`config.mk`:
```
export PLATFORM = ihp-sg13g2
export DESIGN_NAME = plic_claim_complete_flat
export DESIGN_NICKNAME = d
export VERILOG_FILES = /design/src/rtl/plic_pkg.sv /design/src/rtl/plic_claim_complete_if.sv /design/src/rtl/plic_gateway.sv /design/src/rtl/plic_claim_complete.sv /design/src/flat_wrapper.sv
export SDC_FILE = /design/constraint.sdc
export NUM_CORES = 1
export LEC_CHECK = 0
export ABC_CLOCK_PERIOD_IN_PS = 6100
export BUFFER_PORTS_ARGS = -buffer_cell sg13g2_buf_2
export CAP_MARGIN = 20
export CORE_MARGIN = 20
export CORE_UTILIZATION = 50
export CTS_CLUSTER_DIAMETER = 120
export DETAILED_ROUTE_END_ITERATION = 8
export PLACE_DENSITY = 0.79
export SLEW_MARGIN = 20
export SYNTH_ARGS = -nofsm -noshare
export SYNTH_HDL_FRONTEND = slang
export SYNTH_SLANG_ARGS = --single-unit
```
`constraint.sdc`:
```
create_clock -name pclk -period 6.1 [get_ports pclk]
set_input_delay 1.22 -clock pclk [delete_from_list [all_inputs] [get_ports pclk]]
set_output_delay 1.22 -clock pclk [all_outputs]
set_load 0.02 [all_outputs]
```
`src/rtl/plic_pkg.sv`:
```
// plic_pkg: shared gateway state encoding, ID constants and source-to-ID mapping
package plic_pkg;
  typedef enum logic [1:0] {GW_IDLE, GW_PENDING, GW_INSERV} gw_state_t;
  localparam int ID_NONE = 0;
  function automatic int src2id(input int n);
    return n + 1;
  endfunction
endpackage

```
`src/rtl/plic_claim_complete_if.sv`:
```
// plic_claim_complete_if: CPU claim/complete handshake and interrupt line
// master = CPU side (drives claim_i, complete_i, complete_id)
// slave  = PLIC side (drives eip_o, claim_ack_o, claim_id_o)
interface plic_claim_complete_if #(parameter int ID_W = 4);
  logic            claim_i;
  logic            complete_i;
  logic [ID_W-1:0] complete_id;
  logic            eip_o;
  logic            claim_ack_o;
  logic [ID_W-1:0] claim_id_o;
  modport master (output claim_i, complete_i, complete_id, input eip_o, claim_ack_o, claim_id_o);
  modport slave  (input claim_i, complete_i, complete_id, output eip_o, claim_ack_o, claim_id_o);
endinterface

```
`src/rtl/plic_gateway.sv`:
```
// plic_gateway: per-source IDLE -> PENDING -> INSERV -> IDLE gateway
// ports: clk, rst (sync, active-high), req (sensed request), claim_hit (this
// source claimed), complete_hit (this source completed); pending/inserv are
// registered state flags
module plic_gateway
  import plic_pkg::*;
(
  input  logic clk,
  input  logic rst,
  input  logic req,
  input  logic claim_hit,
  input  logic complete_hit,
  output logic pending,
  output logic inserv
);
  gw_state_t state_q, state_d;
  always_comb
    state_d = (state_q == GW_IDLE    && req)          ? GW_PENDING :
              (state_q == GW_PENDING && claim_hit)    ? GW_INSERV  :
              (state_q == GW_INSERV  && complete_hit) ? GW_IDLE    : state_q;
  always_ff @(posedge clk)
    if (rst) begin
      state_q <= GW_IDLE;
      pending <= 1'b0;
      inserv  <= 1'b0;
    end else begin
      state_q <= state_d;
      pending <= state_d == GW_PENDING;
      inserv  <= state_d == GW_INSERV;
    end
endmodule

```
`src/rtl/plic_claim_complete.sv`:
```
// plic_claim_complete: PLIC target side - gateways, priority arbitration, claim/complete
// ports: pclk, preset (sync, active-high); irq_req per-source requests;
// irq_prio packed priorities; prio_thresh; bus (slave modport: claim/complete
// handshake, eip_o, claim_ack_o, claim_id_o); pending_o gateway pending bits.
// Optional macro PLIC_NMI_BYPASS_EN: source 0 becomes an NMI that always wins,
// is excluded from eip_o and reported on the extra registered output nmi_o.
module plic_claim_complete
  import plic_pkg::*;
#(
  parameter int NUM_SRC = 8,
  parameter int PRIO_W  = 3,
  parameter int ID_W    = 4
) (
  input  logic                      pclk,
  input  logic                      preset,
  input  logic [NUM_SRC-1:0]        irq_req,
  input  logic [NUM_SRC*PRIO_W-1:0] irq_prio,
  input  logic [PRIO_W-1:0]         prio_thresh,
  plic_claim_complete_if.slave      bus,
  output logic [NUM_SRC-1:0]        pending_o
`ifdef PLIC_NMI_BYPASS_EN
  ,
  output logic                      nmi_o
`endif
);
`ifdef PLIC_NMI_BYPASS_EN
  localparam int FIRST = 1;
`else
  localparam int FIRST = 0;
`endif
  logic [NUM_SRC-1:0] pending, inserv, claim_hit, complete_hit;
  logic [ID_W-1:0]    arb_id, win_id, id_q, id_d;
  logic [PRIO_W-1:0]  best;
  logic               eip_q, eip_d, ack_q;
  // Scanning upward with a strict '>' keeps the lowest index on priority ties.
  always_comb begin
    arb_id = ID_W'(ID_NONE);
    best   = '0;
    for (int n = FIRST; n < NUM_SRC; n++)
      if (pending[n] && irq_prio[n*PRIO_W +: PRIO_W] > prio_thresh &&
          (arb_id == ID_W'(ID_NONE) || irq_prio[n*PRIO_W +: PRIO_W] > best)) begin
        best   = irq_prio[n*PRIO_W +: PRIO_W];
        arb_id = ID_W'(src2id(n));
      end
  end
`ifdef PLIC_NMI_BYPASS_EN
  assign win_id = pending[0] ? ID_W'(src2id(0)) : arb_id;
`else
  assign win_id = arb_id;
`endif
  assign eip_d = arb_id != ID_W'(ID_NONE);
  assign id_d  = bus.claim_i ? win_id : id_q;
  for (genvar i = 0; i < NUM_SRC; i++) begin : g_gw
    assign claim_hit[i]    = bus.claim_i && win_id == ID_W'(src2id(i));
    assign complete_hit[i] = bus.complete_i && inserv[i] && bus.complete_id == ID_W'(src2id(i));
    plic_gateway u_gw (
      .clk          (pclk),
      .rst          (preset),
      .req          (irq_req[i]),
      .claim_hit    (claim_hit[i]),
      .complete_hit (complete_hit[i]),
      .pending      (pending[i]),
      .inserv       (inserv[i])
    );
  end
  always_ff @(posedge pclk)
    if (preset) begin
      eip_q <= 1'b0;
      ack_q <= 1'b0;
      id_q  <= '0;
    end else begin
      eip_q <= eip_d;
      ack_q <= bus.claim_i;
      id_q  <= id_d;
    end
`ifdef PLIC_NMI_BYPASS_EN
  logic nmi_q;
  always_ff @(posedge pclk)
    if (preset) nmi_q <= 1'b0;
    else        nmi_q <= pending[0];
  assign nmi_o = nmi_q;
`endif
  assign bus.eip_o       = eip_q;
  assign bus.claim_ack_o = ack_q;
  assign bus.claim_id_o  = id_q;
  assign pending_o       = pending;
endmodule

```
`src/flat_wrapper.sv`:
```
// flat-port wrapper written by rule: the top's interface ports become plain ports
module plic_claim_complete_flat import plic_pkg::*;
#(
  parameter int NUM_SRC = 8,
  parameter int PRIO_W  = 3,
  parameter int ID_W    = 4
)
  (pclk, preset, irq_req, irq_prio, prio_thresh, pending_o, bus_claim_i, bus_complete_i, bus_complete_id, bus_eip_o, bus_claim_ack_o, bus_claim_id_o);
  plic_claim_complete_if #(.ID_W(ID_W)) bus_i ();
  input  logic pclk;
  input  logic preset;
  input  logic [NUM_SRC-1:0] irq_req;
  input  logic [NUM_SRC*PRIO_W-1:0] irq_prio;
  input  logic [PRIO_W-1:0] prio_thresh;
  output logic [NUM_SRC-1:0] pending_o;
  input wire logic [$bits(bus_i.claim_i)-1:0] bus_claim_i;
  input wire logic [$bits(bus_i.complete_i)-1:0] bus_complete_i;
  input wire logic [$bits(bus_i.complete_id)-1:0] bus_complete_id;
  output wire logic [$bits(bus_i.eip_o)-1:0] bus_eip_o;
  output wire logic [$bits(bus_i.claim_ack_o)-1:0] bus_claim_ack_o;
  output wire logic [$bits(bus_i.claim_id_o)-1:0] bus_claim_id_o;
  assign bus_i.claim_i = bus_claim_i;
  assign bus_i.complete_i = bus_complete_i;
  assign bus_i.complete_id = bus_complete_id;
  assign bus_eip_o = bus_i.eip_o;
  assign bus_claim_ack_o = bus_i.claim_ack_o;
  assign bus_claim_id_o = bus_i.claim_id_o;
  plic_claim_complete #(.NUM_SRC(NUM_SRC), .PRIO_W(PRIO_W), .ID_W(ID_W)) u_core (.pclk(pclk), .preset(preset), .irq_req(irq_req), .irq_prio(irq_prio), .prio_thresh(prio_thresh), .bus(bus_i), .pending_o(pending_o));
endmodule
```
Word level (Yosys, flattened, before mapping):

Index checks and enable logic that the tools add are counted.

* register bits: 38
* output and inout bits: 14
* word-level logic and storage cells: 215

* magnitude comparators: 15
* eq/ne operators: 48
* mux-type cells: 39
* reduce and logical (&&, ||, !) cells: 86

Operators by type and width (count)
* $logic_and A1 B1 Y1: 63
* $mux W2: 24
* $gt A3 B3 Y1: 15
* $eq A2 B1 Y1 const B: 16
* $eq A2 B2 Y1 const B: 16
* $eq A4 B3 Y1 const B: 8
* $logic_not A4 Y1: 7
* $mux W4: 7
* $mux W3: 7
* $eq A4 B2 Y1 const B: 4
* $logic_not A2 Y1: 8
* $eq A4 B1 Y1 const B: 2
* $eq A4 B4 Y1 const B: 2
* $logic_or A1 B1 Y1: 7
* $reduce_bool A4 Y1: 1
* $mux W1: 1

Depth between registers and ports, before layout:

Gate-level depths: netlist (run 1).

* depth after elaboration: 37
* mapped depth: 24
* mapped depth without buffers: 17

By module:

From an unflattened synthesis (run 1), not the netlist that was laid out.

* cell total of the unflattened synthesis: 544
* area total of the unflattened synthesis: 6673.1 um^2

By module, submodules not included
* plic_claim_complete: times used 1, cells an instance 392, area each 3987.8 um^2, sequential area each 293.9 um^2
* plic_gateway: times used 8, cells an instance 19, area each 335.7 um^2, sequential area each 196.0 um^2

Worst setup path after synthesis (run 1):

OpenSTA, ideal clock, no wires.

* path type: in2reg
* start point: input prio_thresh[0]
* end point: register u_core.g_gw[6].u_gw.state_q[0]
* setup time: 0.119 ns
* data arrival time: 3.935 ns
* data required time: 5.981 ns
* setup slack: 2.046 ns
* stages: 24
* buffers on the path: 7
* cell sequence: buf_8 > inv_8 > a221oi_1 > or4_1 > buf_8 > a221oi_1 > buf_4 > or4_1 > and2_2 > a221oi_1 > buf_2 > a221oi_1 > a21oi_1 > a221oi_1 > o21ai_1 > o21ai_1 > buf_4 > mux2_1 > a21o_1 > buf_2 > and2_1 > buf_2 > or4_1 > nor2b_1

* cells in the longest elaborated chain, start to end: 36
* elaborated cells between the ends (all ways): 64
* classes of those cells: order compare (15); eq/ne (1); mux (17); reduce/logical (31)

Ends and longest elaborated chain
* start, declared: line flat_wrapper.sv:14 `input logic [PRIO_W-1:0] prio_thresh;`
* $gt A3 B3 Y1: line plic_claim_complete.sv:40 `if (pending[n] && irq_prio[n*PRIO_W +: PRIO_W] > prio_thresh &&`
* $logic_and A1 B1 Y1: line plic_claim_complete.sv:40
* $mux W3 or $mux W1 (tied branches): line plic_claim_complete.sv:40
* $gt A3 B3 Y1 or $logic_not A4 Y1 (tied branches): line plic_claim_complete.sv:41 `(arb_id == ID_W'(ID_NONE) || irq_prio[n*PRIO_W +: PRIO_W] > best)) begin`
* $logic_or A1 B1 Y1: line plic_claim_complete.sv:41
* $logic_and A1 B1 Y1: line plic_claim_complete.sv:40
* $mux W3 or $mux W4 (tied branches): line plic_claim_complete.sv:40
* $gt A3 B3 Y1 or $logic_not A4 Y1 (tied branches): line plic_claim_complete.sv:41
* [20 not listed]
* $logic_or A1 B1 Y1: line plic_claim_complete.sv:41
* $logic_and A1 B1 Y1: line plic_claim_complete.sv:40
* $mux W4 *: line plic_claim_complete.sv:40
* $eq A4 B3 Y1 *: line plic_claim_complete.sv:54 `assign claim_hit[i] = bus.claim_i && win_id == ID_W'(src2id(i));`
* $logic_and A1 B1 Y1 *: line plic_claim_complete.sv:54
* $logic_and A1 B1 Y1 *: line plic_gateway.sv:19 `(state_q == GW_PENDING && claim_hit) ? GW_INSERV :`
* $mux W2 *: line plic_gateway.sv:19
* $mux W2 *: line plic_gateway.sv:18 `state_d = (state_q == GW_IDLE && req) ? GW_PENDING :`
* end signal, assigned: line plic_gateway.sv:27 `state_q <= state_d;`
* end, declared: line plic_gateway.sv:16 `gw_state_t state_q, state_d;`

Mark *: on every way between the ends. The rest lies on a longest branch, timed or not.
A chain may end at the register's enable or synchronous reset.

Final worst setup path (run 1):

* start point: input prio_thresh[2]
* end point: register u_core.g_gw[4].u_gw.inserv

* cells in the longest elaborated chain, start to end: 37
* elaborated cells between the ends (all ways): 65
* classes of those cells: order compare (15); eq/ne (2); mux (17); reduce/logical (31)

Ends and longest elaborated chain
* $gt A3 B3 Y1: line plic_claim_complete.sv:40
* $logic_and A1 B1 Y1: line plic_claim_complete.sv:40
* $mux W3 or $mux W1 (tied branches): line plic_claim_complete.sv:40
* $gt A3 B3 Y1 or $logic_not A4 Y1 (tied branches): line plic_claim_complete.sv:41
* $logic_or A1 B1 Y1: line plic_claim_complete.sv:41
* $logic_and A1 B1 Y1: line plic_claim_complete.sv:40
* $mux W3 or $mux W4 (tied branches): line plic_claim_complete.sv:40
* $gt A3 B3 Y1 or $logic_not A4 Y1 (tied branches): line plic_claim_complete.sv:41
* [21 not listed]
* $logic_and A1 B1 Y1: line plic_claim_complete.sv:40
* $mux W4 *: line plic_claim_complete.sv:40
* $eq A4 B3 Y1 *: line plic_claim_complete.sv:54
* $logic_and A1 B1 Y1 *: line plic_claim_complete.sv:54
* $logic_and A1 B1 Y1 *: line plic_gateway.sv:19
* $mux W2 *: line plic_gateway.sv:19
* $mux W2 *: line plic_gateway.sv:18
* $eq A2 B2 Y1 *: line plic_gateway.sv:29 `inserv <= state_d == GW_INSERV;`
* end signal, assigned: line plic_gateway.sv:25 `inserv <= 1'b0;`
* end signal, assigned: line plic_gateway.sv:29
* end, declared: line plic_gateway.sv:14 `output logic inserv`

Marked as above.

==> results of run 1 <==
==> logic make-up after synthesis <==
| group | after synthesis |
|---|---|
| AO/OA/AOI/OAI | 168 |
| buffers and inverters | 80 |
| flip-flops | 38 |
| multiplexers | 3 |
| other | 1 |
| AND/OR/NAND/NOR | 250 |
==> layer usage <==
metal	track usage (%)	wire, µm	up-vias
Metal1	-	-	2065
Metal2	22.36	7885	1856
Metal3	12.58	6413	198
Metal4	0.1143	927	2
Metal5	0	10	-
==> power breakdown <==
group,switching [µW],internal [µW]
combinational,109,64.4
sequential,7.24,355
clock,54.8,55.0
total,171,474
==> final cells by class <==
cell class              count  share of cell area, %
tie cells                  38                  3.749
multi-input cells         421                  57.35
flip-flops and latches     38                  25.31
clock inverters             2                 0.1480
clock buffers               9                  1.776
repair buffers             72                  8.485
inverters                  39                  3.182
==> synthesized netlist by cell type, types with 7 or more instances <==
| master | n | area, µm² |
|---|---|---|
| o21ai_1 | 53 | 480.8 |
| a21oi_1 | 48 | 435.5 |
| nand2_1 | 47 | 341.1 |
| nor2_1 | 43 | 312.1 |
| dfrbpq_1 | 38 | 1862 |
| inv_1 | 35 | 190.5 |
| a21o_1 | 32 | 406.4 |
| a221oi_1 | 24 | 348.4 |
| buf_1 | 24 | 174.2 |
| and2_1 | 22 | 199.6 |
| nor3_1 | 17 | 154.2 |
| nand4_1 | 16 | 174.2 |
| nor2b_1 | 16 | 145.2 |
| and3_1 | 15 | 190.5 |
| nand3_1 | 15 | 136.1 |
| nand2b_1 | 12 | 108.9 |
| or2_1 | 10 | 90.72 |
| a22oi_1 | 9 | 97.64 |
| buf_4 | 7 | 101.6 |
==> how the worst max path moves through the flow <==
stage	slack, ps	depth (start not counted)	startpoint	end
CTS	1080	21	prio_thresh[2]	u_core.g_gw[4].u_gw.inserv
global route	610	21	prio_thresh[2]	u_core.g_gw[4].u_gw.inserv
detailed placement	860	21	prio_thresh[2]	u_core.g_gw[4].u_gw.inserv
floorplan	2050	24	prio_thresh[0]	u_core.g_gw[6].u_gw.state_q[0]
finish	930	20	prio_thresh[2]	u_core.g_gw[4].u_gw.inserv
global placement	1130	21	prio_thresh[2]	u_core.g_gw[4].u_gw.inserv
==> registers in the layout (all words and copies together), names as in the netlist <==
name	flops
u_core.g_gw.u_gw.state_q	16
u_core.bus.eip_o	1
u_core.g_gw.u_gw.pending	8
u_core.bus.claim_id_o	4
u_core.bus.claim_ack_o	1
u_core.g_gw.u_gw.inserv	8
==> through the flow <==
step                      instance area [µm²]  worst slack (ps)
after detailed placement                 7214             864.7
after global placement                   7214              1132
final                                    7356             933.0
after global routing                     7356             608.9
after floorplan                          7029              2046
after CTS                                7356              1083
==> cells in the final DEF, fill, tap and decap left out, types with 6 or more instances in the layout <==
master and instances:
and2_1 22, nand3b_1 6, and3_1 15, buf_1 16, nor4_1 6, nor2b_1 16, a21o_1 32, nand2b_1 12
dfrbpq_1 38, o21ai_1 53, buf_4 9, a221oi_1 24, nand4_1 16, a21oi_1 48, tiehi 38, nand2_1 47
a22oi_1 9, nor3_1 17, buf_2 56, inv_1 37, nand3_1 15, nor2_1 43, or2_1 10
==> summary.txt, run 1 <==
Status
  – Status: complete, no violations

Floorplanning
  – Initial Util: between 50% and 60%
  – Row count: 30
  – Die Area: between 20000 and 25000 µm²
  – DIE WIDTH: 156.3 µm
  – Die Ht: 156.3 µm
  – I/O pin cnt: 57
  – Core area: about 13000 µm²
  – # Taps: 0

CTS
  – TritonCTS clock tree: done
  – Hold buffers post-CTS: 0
  – Htree depth: 3
  – Clk buf depth: 2
  – Num CTS Buffers: 9
  – Clk Tree Root Cell: buf_4
  – Post-CTS resize count: 0
  – CTS Sinks: 38
  – Clock latency at the later pin of the worst-skew pair: approximately 220 ps
  – Clock transition at path regs: approximately 40 ps
  – Setup bufs post-CTS: 0

Min path
  – Hold Startpoint: u_core.g_gw[6].u_gw.state_q[1]
  – Hold EP: u_core.g_gw[6].u_gw.pending
  – Hold Crit Class: reg -> reg
  – Hold depth: 1

Power
  – Pwr/cell area: about 88 nW/µm²
  – Max VDD drop: just under 0.0008 V
  – Total power: approximately 650 µW
  – Static Leakage: between 0.3 and 0.4 µW

Logic synthesis
  – Yosys synthesis warning count: 1
  – Largest family of logic cells by synthesized area: simple AND/OR/NAND/NOR gates
  – Synthesized area per cell: between 10 and 15 µm²
  – Main synth FF type: dfrbpq_1
  – Seq/Total Area, Yosys: 27.54%
  – Post-synthesis simple-gate area fraction: between 30% and 40%
  – Cells after Synth: 540
  – Mux cell area share after synthesis: less than 1%
  – Synth Register Bits: 38
  – Compound-Gate Fraction of Synth Area: about a quarter
  – Synth cell types: 39
  – Xor/xnor cell area share of the yosys netlist: 0%
  – Synthesized area: 6760 µm²

STA
  – Worst Max-Slew Pin Slew: 557.0 ps
  – Min Tclk post-route: 5167 ps
  – Fin. max-slew vios: 0
  – F_max: slightly below 200 MHz
  – Setup-failing EPs final: 0
  – Hold Violations, Final: 0
  – Setup tns final: 0 ps
  – Max-fanout violation count: 0
  – Clk_skew: between 4 and 5 ps
  – Final hold slack: about 290 ps
  – Period utilization: 84.70%
  – RSZ-0062 raised after global routing: false
  – Slew margin rel.: approximately 78%

Placed design
  – Placed insts: between 600 and 700
  – Post-DP HPWL: 12.63 mm
  – GP Congestion: a little over 0.5
  – Buffers added on ports: 56

Critical path
  – Delay-heaviest family, CP: compound AO/OA/AOI/OAI gates
  – Crit-path max cell delay: around 500 ps
  – CP Capture Type: register
  – CP dominant cell by count: a221oi_1
  – R2R Setup Slk: between 2000 and 2500 ps
  – CP Data Required Time: ~6200 ps
  – Launch point of the worst reg-to-reg path: u_core.g_gw[0].u_gw.pending
  – Critical setup path kind: in -> reg
  – Type of origin of the critical path: primary input
  – R2R cell count: 17
  – CP max-delay cell: nand4_1
  – Worst-path fanout max: 8
  – R2r endpoint: u_core.g_gw[4].u_gw.inserv
  – Crit path DAT: between 5000 and 6000 ps
  – Buf+Inv Stages, Crit Path: 3
  – Cell-by-cell trace of the critical path: buf_2 > buf_1 > nand2b_2 > nand3b_1 > nand4_1 > a221oi_1 > buf_1 > a221oi_1 > nor3_2 > a221oi_1 > o21ai_1 > nand2_1 > a221oi_1 > o21ai_1 > o21ai_1 > mux2_1 > a21o_1 > nand4_1 > nor3_2 > a21o_1

Global route
  – Grt total ovfl: 0
  – Largest net degree at the start of global routing: 9
  – Initial antenna violation count: 0
  – Global-route usage over all layers: ~8.5%
  – Vias in the first global route: ~4000
  – First-pass GRT wire length: roughly 24 mm

Detailed routing
  – Routed wire length: around 15 mm
  – DR iter-0 viols: 369
  – DR WL/cell: between 20 and 25 µm
  – DRC Markers: 0
  – Post-DRT Antenna Nets: 0
  – DRT Pass-1 Iters: 5
  – Routed via count: just over 4000
  – Vias per cell: 6.658

Layout
  – Area of the multi-input gates: about 4200 µm²
  – Reg area: 1862 µm²
  – Fillers: a little under 800
  – Final Util: a little under three fifths
  – Ant. Diodes: 0
  – Post-layout nets: 662
  – Share of cells above drive strength 1: 13.41%
  – Non-Filler Instances: about 620
  – Area Growth Syn to Fin: 8.803%

Job
  – Max Cap Viol: 0
Power figures use the tool's default switching activity.
==> run 2: changes to the inputs <==
--- a/config.mk
+++ b/config.mk
@@ -5,14 +5,14 @@
 export SDC_FILE = /design/constraint.sdc
 export NUM_CORES = 1
 export LEC_CHECK = 0
-export ABC_CLOCK_PERIOD_IN_PS = 6100
+export ABC_CLOCK_PERIOD_IN_PS = 4300
 export BUFFER_PORTS_ARGS = -buffer_cell sg13g2_buf_2
 export CAP_MARGIN = 20
 export CORE_MARGIN = 20
 export CORE_UTILIZATION = 50
 export CTS_CLUSTER_DIAMETER = 120
 export DETAILED_ROUTE_END_ITERATION = 8
-export PLACE_DENSITY = 0.79
+export PLACE_DENSITY = 0.81
 export SLEW_MARGIN = 20
 export SYNTH_ARGS = -nofsm -noshare
 export SYNTH_HDL_FRONTEND = slang
==> constraint.sdc (replaced) <==
create_clock -name pclk -period 4.3 [get_ports pclk]
set_input_delay 0.86 -clock pclk [delete_from_list [all_inputs] [get_ports pclk]]
set_output_delay 0.86 -clock pclk [all_outputs]
set_load 0.02 [all_outputs]
==> run 2 against run 1 <==
Compared with the run above:
- clock skew down 2.2 ps
- highest routed layer unchanged
- total power up 43%
- largest power group unchanged
- via count grew 3.4%
- worst setup slack lost 700 ps
- register-to-register slack worse by 1200 ps
- sequential power is 42% higher
- critical path depth rose by 2
- first-iteration DRC count is 5.7% lower
- critical endpoint unchanged
- hold slack improved by 10 ps
==> summary.txt, run 2 (synthesis gave the netlist of run 1 again) <==
Status
  – Status: complete, no violations

Global route
  – Gr busiest metal: Metal2
  – Metal2 Resource Use GR: a little under a quarter
  – First-pass GRT wire length: 24.24 mm
  – Initial antenna violation count: 0
  – Global-route usage over all layers: 8.529%
  – Grt total ovfl: 0
  – Vias in the first global route: between 3000 and 4000
  – Metal3 Use GR: approximately 12%
  – Grt Metal4 use: 0.3810%
  – Largest net degree at the start of global routing: 9

CTS
  – Num CTS Buffers: 9
  – Clock latency at the later pin of the worst-skew pair: about 220 ps
  – Clock transition at path regs: roughly 40 ps
  – Clk Tree Root Cell: buf_4
  – Hold buffers post-CTS: 0
  – TritonCTS clock tree: done
  – Htree depth: 3
  – CTS Sinks: 38
  – Clk buf depth: 2

Min path
  – Hold EP: u_core.g_gw[6].u_gw.pending
  – Hold Startpoint: u_core.g_gw[6].u_gw.state_q[1]
  – Hold depth: 1
  – Hold Crit Class: reg -> reg

Floorplanning
  – # Taps: 0
  – Row count: 30
  – Die Ht: 156.3 µm
  – Die Area: 24420 µm²
  – DIE WIDTH: between 150 and 200 µm
  – Core area: 13120 µm²
  – I/O pin cnt: 57
  – Initial Util: about half

Critical path
  – Worst-path fanout max: 8
  – R2R cell count: 21
  – R2R Setup Slk: 820 ps
  – Type of origin of the critical path: primary input
  – CP Data Required Time: roughly 4400 ps
  – Critical setup path kind: in -> reg
  – CP Capture Type: register
  – Crit path DAT: about 4200 ps
  – R2r endpoint: u_core.g_gw[4].u_gw.inserv
  – Launch point of the worst reg-to-reg path: u_core.g_gw[0].u_gw.pending

Layout
  – Biggest regs: u_core.g_gw.u_gw.state_q: 16 flops, u_core.g_gw.u_gw.inserv: 8 flops, u_core.g_gw.u_gw.pending: 8 flops
  – Commonest cells after routing, fill and taps aside: buf_2 (57), o21ai_1 (53), a21oi_1 (48)
  – Biggest register: u_core.g_gw.u_gw.state_q
  – Area of the multi-input gates: ~4200 µm²
  – Area Growth Syn to Fin: 10.33%
  – Final Util: approximately 57%
  – Post-layout nets: a little under 700
  – Max FFs per register: 16
  – Commonest non-fill, non-tap cell in the layout: buf_2
  – Ant. Diodes: 0
  – Share of cells above drive strength 1: a little over an eighth
  – Reg area: 1862 µm²
  – Fillers: between 700 and 800

Detailed routing
  – Post-DRT Antenna Nets: 0
  – Routed wire length: 15.42 mm
  – Vias per cell: approximately 6.7
  – DRT Pass-1 Iters: 5
  – DRC Markers: 0
  – DR iter-0 viols: 348
  – DR WL/cell: 24.36 µm
  – Routed via count: about 4300

STA
  – Setup-failing EPs final: 0
  – Max-fanout violation count: 0
  – Min Tclk post-route: approximately 4000 ps
  – F_max: about 250 MHz
  – Hold Violations, Final: 0
  – Fin. max-slew vios: 0
  – Slew margin rel.: 85.63%
  – Clk_skew: around 2.5 ps
  – Worst Max-Slew Pin Slew: 360.3 ps
  – Worst setup margin: 232.8 ps
  – Period utilization: a little over nine tenths
  – Final hold slack: 303.5 ps
  – Setup tns final: 0 ps
  – RSZ-0062 raised after global routing: false

Power
  – Total power: 920.8 µW
  – Pwr/cell area: 123.4 nW/µm²
  – Max VDD drop: 0.001504 V
  – Static Leakage: approximately 0.39 µW

Placed design
  – Buffers added on ports: 56
  – Pre-CTS setup slack: between 70 and 80 ps
  – GP Congestion: slightly above 0.5
  – Post-DP HPWL: approximately 13 mm

Job
  – Max Cap Viol: 0
-- run 2: cell types whose count changed in the layout (fill, tap and decap cells not counted), sizes merged --
cell | previous run | this run
buf | 81 | 95
-- run 2: per-stage QoR --
stage,instance area [µm²],cells
after detailed placement,7250,613
after CTS,7392,624
after floorplan,7029,577
final,7459,633
after global placement,7250,613
after global routing,7459,633
-- run 2: critical path, cell delays in order --
cell and delay [ps]:
buf_2 130, nor2b_2 90, nand3b_1 90, nand4_1 180
a221oi_1 250, buf_2 170, a221oi_1 140, nor3_2 160
a21oi_1 110, a221oi_1 280, buf_1 140, a221oi_1 80
o21ai_1 160, o21ai_1 140, o21ai_1 210, buf_1 170
o21ai_1 90, nand3_1 110, nand4_1 100, buf_1 180
nor3_2 170, a21o_1 140
-- run 2: what timing repair did --
item | 4_1_cts | 5_1_grt
resized for setup | 0 | 1
setup buffers | 0 | 9
endpoints found under the setup margin | 0 | 13
-- run 2: final cells by class --
cell class,instances,area share (%)
Multi-Input combinational cell,421,56.56
Sequential cell,38,24.96
Timing Repair Buffer,86,9.754
Tie cell,38,3.697
Inverter,39,3.138
Clock buffer,9,1.751
Clock inverter,2,0.1459
-- run 2: report_power, final --
part / total (µW) / switching, µW / internal, µW
registers: 514 / 10.5 / 503
clock network: 154 / 75.7 / 77.9
logic: 253 / 157 / 95.8
-- run 2: metal layers --
metal	wire length [µm]	part of all wire, %	vias up
Metal3	6339	41	236
Metal1	-	-	2093
Metal4	1223	7.9	6
Metal2	7836	51	1927
Metal5	22	0.14	-
-- run 2: worst max-delay path by stage --
stage / start / to / slack (ps) / cells after the start
after global placement: prio_thresh[0] / u_core.g_gw[2].u_gw.inserv / 240 / 21
after floorplan: prio_thresh[0] / u_core.g_gw[6].u_gw.state_q[0] / 610 / 24
after detailed placement: prio_thresh[0] / u_core.g_gw[2].u_gw.inserv / 70 / 21
after CTS: prio_thresh[0] / u_core.g_gw[2].u_gw.inserv / 280 / 21
after global routing: prio_thresh[0] / u_core.g_gw[0].u_gw.pending / 30 / 21
final: prio_thresh[0] / u_core.g_gw[4].u_gw.inserv / 230 / 22
==> run 3: changes to the inputs <==
--- a/config.mk
+++ b/config.mk
@@ -9,10 +9,10 @@
 export BUFFER_PORTS_ARGS = -buffer_cell sg13g2_buf_2
 export CAP_MARGIN = 20
 export CORE_MARGIN = 20
-export CORE_UTILIZATION = 50
+export CORE_UTILIZATION = 54
 export CTS_CLUSTER_DIAMETER = 120
 export DETAILED_ROUTE_END_ITERATION = 8
-export PLACE_DENSITY = 0.81
+export PLACE_DENSITY = 0.87
 export SLEW_MARGIN = 20
 export SYNTH_ARGS = -nofsm -noshare
 export SYNTH_HDL_FRONTEND = slang
==> run 3 against run 2 <==
Compared with the run above:
- maximum frequency is 0.29% lower
- combinational power is 2% higher
- total power is 0.65% higher
- clock skew hardly changed
- register-to-register slack better by 20 ps
- critical path type unchanged
- critical endpoint is now u_core.g_gw[4].u_gw.state_q[1]
==> summary.txt, run 3 (synthesis gave the netlist of run 1 again) <==
Status
  – Status: complete, no violations

Power
  – Net Sw Frac: between 20% and 30%
  – Reg power frac: 55.4%
  – Comb pwr share: 27.8%
  – Switching pwr: ~250 µW
  – Int Power: approximately 680 µW
  – Pwr/cell area: about 120 nW/µm²
  – Clock network power share: 16.7%
  – Static Leakage: around 0.30 µW
  – Max VDD drop: between 0.001 and 0.0015 V

Detailed routing
  – DR iter-0 viols: roughly 420
  – DRC Markers: 0
  – Post-DRT Antenna Nets: 0
  – DRT Pass-1 Iters: 4
  – Vias per cell: roughly 6.8
  – Routed via count: 4300
  – Routed wire length: between 15 and 20 mm
  – DR WL/cell: 24.71 µm

Layout
  – Reg area: approximately 1900 µm²
  – Max FFs per register: 16
  – Area of the multi-input gates: 4218 µm²
  – Commonest non-fill, non-tap cell in the layout: buf_2
  – Post-layout nets: about 680
  – Biggest register: u_core.g_gw.u_gw.state_q
  – Area Growth Syn to Fin: 10.60%
  – Fillers: 644
  – Commonest cells after routing, fill and taps aside: buf_2 (59), o21ai_1 (53), a21oi_1 (48)
  – Share of cells above drive strength 1: between 10% and 20%
  – Biggest regs: u_core.g_gw.u_gw.state_q: 16 flops, u_core.g_gw.u_gw.inserv: 8 flops, u_core.g_gw.u_gw.pending: 8 flops
  – Ant. Diodes: 0
  – Final Util: a little under two thirds

CTS
  – Clk buf depth: 2
  – Clock latency at the later pin of the worst-skew pair: 220 ps
  – TritonCTS clock tree: done
  – Num CTS Buffers: 9
  – Clock transition at path regs: around 40 ps
  – Clk Tree Root Cell: buf_4
  – Htree depth: 3
  – Hold buffers post-CTS: 0
  – CTS Sinks: 38

Job
  – Max Cap Viol: 0

STA
  – F_max: 245.2 MHz
  – Worst setup margin: 221.0 ps
  – Slew margin rel.: 88.14%
  – Hold Violations, Final: 0
  – Setup tns final: 0 ps
  – Worst Max-Slew Pin Slew: between 200 and 300 ps
  – Fin. max-slew vios: 0
  – Min Tclk post-route: about 4000 ps
  – Period utilization: between 90% and 100%
  – Clk_skew: 2.547 ps
  – Max-fanout violation count: 0
  – Setup-failing EPs final: 0

Placed design
  – Pre-CTS setup slack: about 54 ps
  – Buffers added on ports: 56
  – Post-DP HPWL: ~13 mm
  – GP Congestion: between 0.5 and 0.6

Floorplanning
  – Die Ht: 151.9 µm
  – I/O pin cnt: 57
  – Core area: about 12000 µm²
  – Row count: 28
  – DIE WIDTH: about 150 µm
  – Initial Util: a little under three fifths
  – # Taps: 0
  – Die Area: 23070 µm²

Critical path
  – CP Capture Type: register
  – Crit path DAT: ~4200 ps
  – Launch point of the worst reg-to-reg path: u_core.g_gw[0].u_gw.pending
  – R2R Setup Slk: roughly 840 ps
  – Type of origin of the critical path: primary input
  – CP Data Required Time: about 4400 ps
  – Critical setup path kind: in -> reg
  – Worst-path fanout max: 6
  – Crit path launch: irq_prio[1]

Min path
  – Hold Crit Class: reg -> reg
  – Hold Startpoint: u_core.g_gw[6].u_gw.state_q[1]

Global route
  – Global-route usage over all layers: under 10%
  – Largest net degree at the start of global routing: 9
  – Initial antenna violation count: 0
  – Grt total ovfl: 0
  – Vias in the first global route: ~4000
  – First-pass GRT wire length: between 20 and 25 mm
==> run 3: cell types whose count changed in the layout (fill, tap and decap cells not counted), sizes merged <==
cell  previous run  this run
buf             95        97
==> run 3: repair_timing <==
item / CTS / global route
setup endpoints to repair: 0 / 22
resized for setup: 0 / 0
setup buffers: 0 / 9
==> run 3: final cells by class <==
type / instances / share of cell area (%)
timing repair buffer: 88 / 9.973
clock buffer: 9 / 1.747
multi-input combinational: 421 / 56.42
tie: 38 / 3.688
sequential: 38 / 24.90
clock inverter: 2 / 0.1456
inverter: 39 / 3.130
==> run 3: path summary, 6_finish.rpt <==
kind                                                  endpoint  cells past startpoint
worst max register to register  u_core.g_gw[4].u_gw.state_q[1]                     20
worst min register to register     u_core.g_gw[6].u_gw.pending                      1
worst min-delay path               u_core.g_gw[6].u_gw.pending                      1
worst max-delay path            u_core.g_gw[4].u_gw.state_q[1]                     22
==> run 3: power by group through the flow <==
stage	sequential, µW	combinational (µW)	clock, µW
finish	514	258	155
floorplan	519	182	0
global route	515	280	172
CTS	514	246	159
global placement	518	236	0
detailed placement	519	245	0
==> run 3: layer usage <==
metal	routed length (µm)	share of wire, %	vias up	global-route usage, %
Metal5	53	0.34	-	0
Metal4	1267	8.1	8	0.2949
Metal3	6264	40	257	12.51
Metal2	8103	52	1934	24.68
Metal1	-	-	2101	-
==> run 3: stage by stage <==
stage | cell area [µm²] | hold slack [ps] | std cells | total power (µW)
floorplan | 7029 | 265.9 | 577 | 700.4
global placement | 7265 | 282.4 | 615 | 754.5
detailed placement | 7265 | 284.5 | 615 | 763.7
CTS | 7406 | 296.8 | 626 | 918.6
global route | 7477 | 312.1 | 635 | 966.5
finish | 7477 | 299.7 | 635 | 926.8
==> run 3: critical path: stages <==
cell      delay [ps]
buf_2             70
buf_1            120
nor2b_1          110
or3_1            120
a21o_1           140
a221oi_1          70
buf_1            140
or4_1            230
and2_2           130
a221oi_1         250
a21o_1           210
o21ai_1          150
a221oi_1         200
o21ai_1          150
o21ai_1          170
buf_1            110
mux2_1           110
a21o_1           180
nand4_1          140
buf_1            190
nor3_2           190
a21o_1           150
